$ cat config.mk
export PLATFORM = ihp-sg13g2
export DESIGN_NAME = regfile_multiport_flat
export DESIGN_NICKNAME = d
export VERILOG_FILES = /design/src/rtl/regfile_multiport_pkg.sv /design/src/rtl/regfile_multiport_if.sv /design/src/rtl/regfile_multiport_init_seq.sv /design/src/rtl/regfile_multiport.sv /design/src/flat_wrapper.sv
export SDC_FILE = /design/constraint.sdc
export NUM_CORES = 2
export LEC_CHECK = 0
export BUFFER_PORTS_ARGS = -buffer_cell sg13g2_buf_2
export CORE_ASPECT_RATIO = 1.1
export CORE_MARGIN = 22
export CORE_UTILIZATION = 55
export DETAILED_ROUTE_END_ITERATION = 8
export PLACE_DENSITY = 0.88
export SLEW_MARGIN = 20
export SYNTH_ARGS = -nofsm -noshare
export SYNTH_HDL_FRONTEND = slang
export SYNTH_SLANG_ARGS = --single-unit
$ cat constraint.sdc
create_clock -name clk -period 1.6 [get_ports clk]
set_input_delay 0.08 -clock clk [delete_from_list [all_inputs] [get_ports clk]]
set_output_delay 0.08 -clock clk [all_outputs]
set_load 0.005 [all_outputs]
$ cat src/rtl/regfile_multiport_pkg.sv
// rtl/regfile_multiport_pkg.sv - shared types and helpers for the multiport register file
package regfile_pkg;

    typedef enum logic {
        INIT  = 1'b0,
        READY = 1'b1
    } rf_state_t;

    localparam int ZERO_REG_DEFAULT = 31;

    function automatic int addr_w(input int n_regs);
        return (n_regs <= 2) ? 1 : $clog2(n_regs);
    endfunction

endpackage

$ cat src/rtl/regfile_multiport_if.sv
// rtl/regfile_multiport_if.sv - write port, read ports and busy flag of the register file
interface regfile_multiport_if
    import regfile_pkg::*;
#(
    parameter int DATA_W = 64,
    parameter int N_REGS = 32,
    parameter int N_RD   = 2
);
    localparam int AW = addr_w(N_REGS);

    logic                           we3;
    logic [AW-1:0]                  wa3;
    logic [DATA_W-1:0]              wd3;
    logic [N_RD-1:0][AW-1:0]        ra;
    logic [N_RD-1:0][DATA_W-1:0]    rd;
    logic                           busy;

    modport master (output we3, wa3, wd3, ra, input  rd, busy);
    modport slave  (input  we3, wa3, wd3, ra, output rd, busy);

endinterface

$ cat src/rtl/regfile_multiport_init_seq.sv
// rtl/regfile_multiport_init_seq.sv - post-reset sweep sequencer loading Xi = i, one register per cycle
module regfile_init_seq
    import regfile_pkg::*;
#(
    parameter int N_REGS = 32,
    localparam int AW    = addr_w(N_REGS)
) (
    input  logic          clk,
    input  logic          reset,
    output logic          o_busy,
    output logic          o_init_we,
    output logic [AW-1:0] o_init_addr
);

    rf_state_t     r_state;
    rf_state_t     w_state_nxt;
    logic [AW-1:0] r_cnt;

    always_ff @(posedge clk) begin
        if (reset) begin
            r_state <= INIT;
            r_cnt   <= '0;
        end else begin
            r_state <= w_state_nxt;
            if (r_state == INIT) begin
                r_cnt <= r_cnt + 1'b1;
            end
        end
    end

    always_comb begin
        w_state_nxt = r_state;
        if (r_state == INIT && r_cnt == AW'(N_REGS - 1)) begin
            w_state_nxt = READY;
        end
    end

    always_comb begin
        o_busy      = (r_state == INIT);
        o_init_we   = (r_state == INIT);
        o_init_addr = r_cnt;
    end

endmodule

$ cat src/rtl/regfile_multiport.sv
// rtl/regfile_multiport.sv - parametrised register file, N_RD comb read ports, zero reg, optional REGFILE_MULTIPORT_BYPASS_EN
module regfile_multiport
    import regfile_pkg::*;
#(
    parameter int DATA_W   = 64,
    parameter int N_REGS   = 32,
    parameter int N_RD     = 2,
    parameter int ZERO_REG = N_REGS - 1
) (
    input  logic                clk,
    input  logic                reset,
    regfile_multiport_if.slave  bus
);

    localparam int            AW     = addr_w(N_REGS);
    localparam logic [AW-1:0] ZR_IDX = AW'(ZERO_REG);

    logic [DATA_W-1:0]           r_mem [N_REGS];
    logic                        w_busy;
    logic                        w_init_we;
    logic [AW-1:0]               w_init_addr;
    logic [N_RD-1:0][DATA_W-1:0] w_rd;

    regfile_init_seq #(.N_REGS(N_REGS)) u_init_seq (
        .clk         (clk),
        .reset       (reset),
        .o_busy      (w_busy),
        .o_init_we   (w_init_we),
        .o_init_addr (w_init_addr)
    );

    // The sweep owns the array while busy; the zero register is rewritten every sweep cycle.
    always_ff @(posedge clk) begin
        if (!reset) begin
            if (w_init_we) begin
                r_mem[w_init_addr] <= DATA_W'(w_init_addr);
                r_mem[ZR_IDX]      <= '0;
            end else if (bus.we3 && bus.wa3 != ZR_IDX) begin
                r_mem[bus.wa3] <= bus.wd3;
            end
        end
    end

    always_comb begin
        w_rd = '0;
        for (int i = 0; i < N_RD; i++) begin
            if (!w_busy && bus.ra[i] != ZR_IDX) begin
`ifdef REGFILE_MULTIPORT_BYPASS_EN
                if (bus.we3 && bus.wa3 == bus.ra[i]) begin
                    w_rd[i] = bus.wd3;
                end else begin
                    w_rd[i] = r_mem[bus.ra[i]];
                end
`else
                w_rd[i] = r_mem[bus.ra[i]];
`endif
            end
        end
    end

    assign bus.rd   = w_rd;
    assign bus.busy = w_busy;

endmodule

$ cat src/flat_wrapper.sv
// flat-port wrapper written by rule: the top's interface ports become plain ports
module regfile_multiport_flat import regfile_pkg::*;
#(
    parameter int DATA_W   = 64,
    parameter int N_REGS   = 32,
    parameter int N_RD     = 2,
    parameter int ZERO_REG = N_REGS - 1
)
  (clk, reset, bus_we3, bus_wa3, bus_wd3, bus_ra, bus_rd, bus_busy);
  regfile_multiport_if #(.DATA_W(DATA_W), .N_REGS(N_REGS), .N_RD(N_RD)) bus_i ();
  input  logic clk;
  input  logic reset;
  input wire logic [$bits(bus_i.we3)-1:0] bus_we3;
  input wire logic [$bits(bus_i.wa3)-1:0] bus_wa3;
  input wire logic [$bits(bus_i.wd3)-1:0] bus_wd3;
  input wire logic [$bits(bus_i.ra)-1:0] bus_ra;
  output wire logic [$bits(bus_i.rd)-1:0] bus_rd;
  output wire logic [$bits(bus_i.busy)-1:0] bus_busy;
  assign bus_i.we3 = bus_we3;
  assign bus_i.wa3 = bus_wa3;
  assign bus_i.wd3 = bus_wd3;
  assign bus_i.ra = bus_ra;
  assign bus_rd = bus_i.rd;
  assign bus_busy = bus_i.busy;
  regfile_multiport #(.DATA_W(DATA_W), .N_REGS(N_REGS), .N_RD(N_RD), .ZERO_REG(ZERO_REG)) u_core (.clk(clk), .reset(reset), .bus(bus_i));
endmodule
**Word level (Yosys, flattened, before mapping)**

Memory sizes are Yosys's and may differ from the RTL's.
Index checks and enable logic that the tools add are counted.

- Div/mod/pow operators: 0
- Add/subtract/negate cells: 1
- Reduce and logical (&&, ||, !) cells: 5
- Mux-type cells: 12
- Order comparisons: 0
- Equality and inequality tests: 4
- Shift-type cells: 0
- Multiply operators: 0
- Bitwise logic cells: 1

Operators with widths:

| operator | count |
|---|---|
| $mux 64 | 3 |
| $reduce_or 64->1 | 1 |
| $ne 5x5->1 const B | 3 |
| $mux 1 | 8 |
| $add 5x1->5 const B | 1 |
| $eq 5x5->1 const B | 1 |
| $mux 5 | 1 |
| $logic_and 1x1->1 | 4 |
| $not 1->1 | 1 |

- Memories: 1
- Bits in latches: 0
- Bits in writable memories: 2,048
- Output and inout port bits: 129
- Word-level logic and storage cells: 26
- Bits in read-only memories: 0
- Bits in registers: 6

Memory list:

| name | words | width | read ports | clocked after memory_dff | write ports | RTL line | source |
|---|---|---|---|---|---|---|---|
| u_core.r_mem | 32 | 64 | 2 | 0 | 2 | regfile_multiport.sv:18 | `logic [DATA_W-1:0] r_mem [N_REGS];` |

**Depth between registers and ports, before layout**

- Word-level depth: 8
- Mapped depth: 12
- Mapped depth without buffers: 5

**By module**

From an unflattened synthesis, not the netlist that was laid out.

- Cells, all modules: 7,747
- Area, all modules: 203,678.2 sq um

Modules (own cells, without submodules):

| module | area an instance (sq um) | sequential area each (sq um) | times used | cells an instance |
|---|---|---|---|---|
| regfile_multiport | 203,137.5 | 100,329.1 | 1 | 7,717 |
| regfile_init_seq | 540.7 | 293.9 | 1 | 30 |

**Worst setup path after synthesis**

No wires, ideal clock.

- Path type: register -> register
- From: register u_core.u_init_seq.r_state
- To: memory u_core.r_mem[18][28]
- Cell stages (with the launch flop): 12
- Data required time: 1.478 ns
- Slack: 0.114 ns
- Arrival: 1.363 ns
- Cell sequence: dfrbpq_1 > buf_8 > nand3b_1 > buf_4 > or2_1 > buf_1 > and2_1 > buf_8 > nor4_2 > buf_8 > buf_16 > mux2_1

RTL lines:

| what | RTL line | source |
|---|---|---|
| start: declaration | regfile_multiport_init_seq.sv:15 | `rf_state_t r_state;` |
| start signal: assignment | regfile_multiport_init_seq.sv:24 | `r_state <= w_state_nxt;` |
| end: declaration | regfile_multiport.sv:18 |  |

==> summary.txt <==
Run status
  – Outcome: complete, but fails checks
  – Failing checks: fanout limit, setup timing

Synth
  – Synth warn: 1
  – #FFs+latches synth: 2,054
  – Post-Synthesis Cell Area: 0.206 mm^2
  – Sequential fraction of the synthesis area: 48.9%
  – Distinct cells, synth: 37
  – Mapped Cells: 7,756
  – Syn avg cell area: 26.5 um^2
  – Top FF cell, synth: dfrbpq_1

Worst setup path
  – Largest delay share family, worst path: buffers and inverters
  – WP data arrival: 2.55 ns
  – Slowest CP cell: dfrbpq_2
  – Crit path max fanout: 6
  – Critical Path Source Type: flop
  – Buf/Inv on CP: 10
  – CP max stage delay: 0.19 ns
  – Kind of critical path: reg2reg
  – Crit path capture type: flop
  – CP Data Required Time: 1.94 ns
  – Crit path cell chain: buf_2 -> nand3b_1 -> buf_4 -> buf_8 -> buf_8 -> o21ai_1 -> buf_2 -> buf_1 -> and2_2 -> buf_1 -> nand3_1 -> buf_4 -> buf_8 -> buf_1 -> mux2_1

Detailed routing
  – # DRC: 0
  – Antenna-violating nets left: 0
  – Via count: 105,534
  – Final WL: 795 mm
  – DR iter-0 viols: 16,990
  – WL Metal4: 179 mm
  – Wl on Metal2: 319 mm
  – Metal3 routed WL: 291 mm
  – Drt via density: 9.03
  – Drt pass-1 iters: 6
  – Mean routed wirelength per cell: 68.1 um

Timing
  – Fin crit period: 2.21 ns
  – Worst setup margin: -0.612 ns
  – Highest clock rate: 0.452 GHz
  – Final setup vio count: 2,175
  – Worst-margin pin slew: 0.576 ns
  – Max-fanout violation count: 1
  – Max Slew Vio Count: 0
  – Fin crit share: 138%
  – RSZ-0062 raised after global routing: true
  – Worst rel slew slack: 77.0%
  – Fin. Hold Viols: 0
  – Final Skew: 0.0187 ns

Floorplan
  – DIE AREA: 0.430 mm^2
  – Die Width: 627 um
  – Number of I/O pins: 211
  – Initial Util: 55.3%
  – Chip Height: 685 um
  – Row count: 169
  – Core Region: 0.372 mm^2
  – TAP cells: 0

Power
  – Peak VDD IR: 11.8 mV
  – Static Leakage: 9670 nW
  – Pwr dens: 475 mW/mm^2

Placement
  – Post-DP Area: 0.240 mm^2
  – Gpl congestion: 0.521
  – Post-placement worst setup slack: -0.691 ns
  – Port bufs: 210
  – DPL Wire Length: 399 mm

Layout
  – Commonest cells after routing, fill and taps aside: mux2_1 (2,392), tiehi (2,054), dfrbpq_1 (1,837), mux4_1 (964), buf_16 (704)
  – Total Nets Final: 11,762
  – Share of layout cells above drive strength 1: 22.0%
  – Commonest non-fill, non-tap cell in the layout: mux2_1
  – Final Instance Area: 0.271 mm^2
  – Area delta synth->final: 31.7%
  – N_diodes: 0
  – # fillers: 10,768

Hold path
  – Hold Crit Class: in2reg

Clock network
  – Clk buf depth: 4
  – Num CTS Buffers: 338
  – Clock slew at the register clock pins of the worst setup and hold paths: 0.03 ns
  – CTS tree: built
  – H-tree Lvls: 6
  – Clk root buf: buf_16
  – Worst-Skew Late Latency: 0.48 ns
  – Sink Count: 2,054

GRT
  – Maximum number of pins on one net before global-route repair: 17
  – GRT Util Overall: 19.8%
  – Antenna violations before repair: 0
  – First-pass GRT wire length: 941 mm
  – Grt ovf: 0
  – Vias in the first global route: 92,970

Job
  – Max Cap Viol: 0
power breakdown:
part	internal [W]	switching [W]
Combinational	0.00458	0.00431
Clock	0.0311	0.0186
Sequential	0.0699	0.000184
Total	0.106	0.0231
worst min-delay path: stages:
cell	delay (ns)
buf_2	0.09
mux2_2	0.20
buf_8	0.11
mux2_1	0.08
cell type report:
class | instances | area (um^2) | share of cell area [%]
Timing Repair Buffer | 2483 | 45700 | 16.8
Tie cell | 2054 | 14900 | 5.50
Sequential cell | 2054 | 101000 | 37.3
Clock buffer | 341 | 15500 | 5.71
Clock inverter | 1 | 7.26 | 0.00268
Multi-Input combinational cell | 4637 | 93400 | 34.4
Inverter | 112 | 630 | 0.232
state kept, by name, indices dropped and copies added (netlist names):
signal and count:
u_core.r_mem 2048, u_core.u_init_seq.o_init_addr 5, u_core.u_init_seq.r_state 1
repair_timing:
item / CTS / global route
pin swaps: 178 / 100
setup buffers: 250 / 193
endpoints found under the setup margin: 2082 / 2176
gates resized for setup: 791 / 530
hold buffers: 61 / 0
gates cloned: 0 / 0
endpoints found under the hold margin: 1307 / 0
metrics by stage:
step | hold slack (ns) | cells | TNS, ns | total power, W | utilization (%)
finish | 0.165 | 11682 | -931.10 | 0.129 | 72.8
global route | 0.0332 | 11682 | -989.25 | 0.129 | 72.8
CTS | 0.0422 | 11504 | -418.30 | 0.125 | 70.9
detailed placement | 0.298 | 10883 | -305.11 | 0.0779 | 64.4
global placement | 0.291 | 10878 | -202.18 | 0.0778 | 64.4
floorplan | 0.200 | 9809 | 0 | 0.0756 | -
path summary, 6_finish.rpt:
path / from / to / slack [ns] / depth (start not counted)
worst max-delay path: u_core.u_init_seq.r_state / u_core.r_mem[28][10] / -0.61 / 15
worst min-delay path: bus_wd3[1] / u_core.r_mem[0][1] / 0.17 / 4
worst max register to register: u_core.u_init_seq.r_state / u_core.r_mem[28][10] / -0.61 / 15
worst min register to register: u_core.r_mem[3][38] / u_core.r_mem[3][38] / 0.33 / 1
cell usage after synthesis (2+ instances only):
| master | count | share of area (%) |
|---|---|---|
| o21ai_1 | 128 | 0.56 |
| a21oi_1 | 188 | 0.83 |
| buf_8 | 149 | 1.7 |
| inv_1 | 112 | 0.30 |
| mux2_1 | 2396 | 21 |
| nor3_2 | 8 | 0.063 |
| and3_1 | 8 | 0.049 |
| mux4_1 | 964 | 18 |
| nand3b_1 | 3 | 0.019 |
| dfrbpq_1 | 2054 | 49 |
| a22oi_1 | 50 | 0.26 |
| nand3_1 | 56 | 0.25 |
| or2_1 | 9 | 0.040 |
| buf_2 | 447 | 2.0 |
| buf_16 | 40 | 0.88 |
| a21oi_2 | 2 | 0.014 |
| and4_1 | 5 | 0.035 |
| nand4_1 | 60 | 0.32 |
| a221oi_1 | 95 | 0.67 |
| nor4_2 | 8 | 0.085 |
| buf_1 | 238 | 0.84 |
| nand2b_1 | 86 | 0.38 |
| nor2_1 | 103 | 0.36 |
| nor2b_1 | 54 | 0.24 |
| nor3_1 | 8 | 0.035 |
| nand2_1 | 256 | 0.90 |
| a21o_1 | 25 | 0.15 |
| and2_1 | 83 | 0.37 |
| buf_4 | 78 | 0.55 |
| xnor2_1 | 2 | 0.014 |
| nor4_1 | 34 | 0.18 |
| nand2_2 | 2 | 0.011 |
metal layers:
layer / share of wire (%) / global-route usage, % / up-vias
Metal1: - / - / 37831
Metal2: 40 / 47.2 / 51865
Metal3: 37 / 27.2 / 14998
Metal4: 22 / 7.11 / 840
Metal5: 0.86 / 0.117 / -
kinds of logic (layout without fill, tap and decap cells):
group                  count (synthesis)  in the layout  share of synthesized area [%]
multiplexers                        3360           3360                           39.0
flip-flops                          2054           2054                           48.9
buffers and inverters               1064           2937                           6.25
AND/OR/NAND/NOR                      786            786                           3.35
AO/OA/AOI/OAI                        488            488                           2.50
XOR/XNOR                               3              3                         0.0212
other                                  1           2054                        0.00353
(Power assumes the default switching activity.)
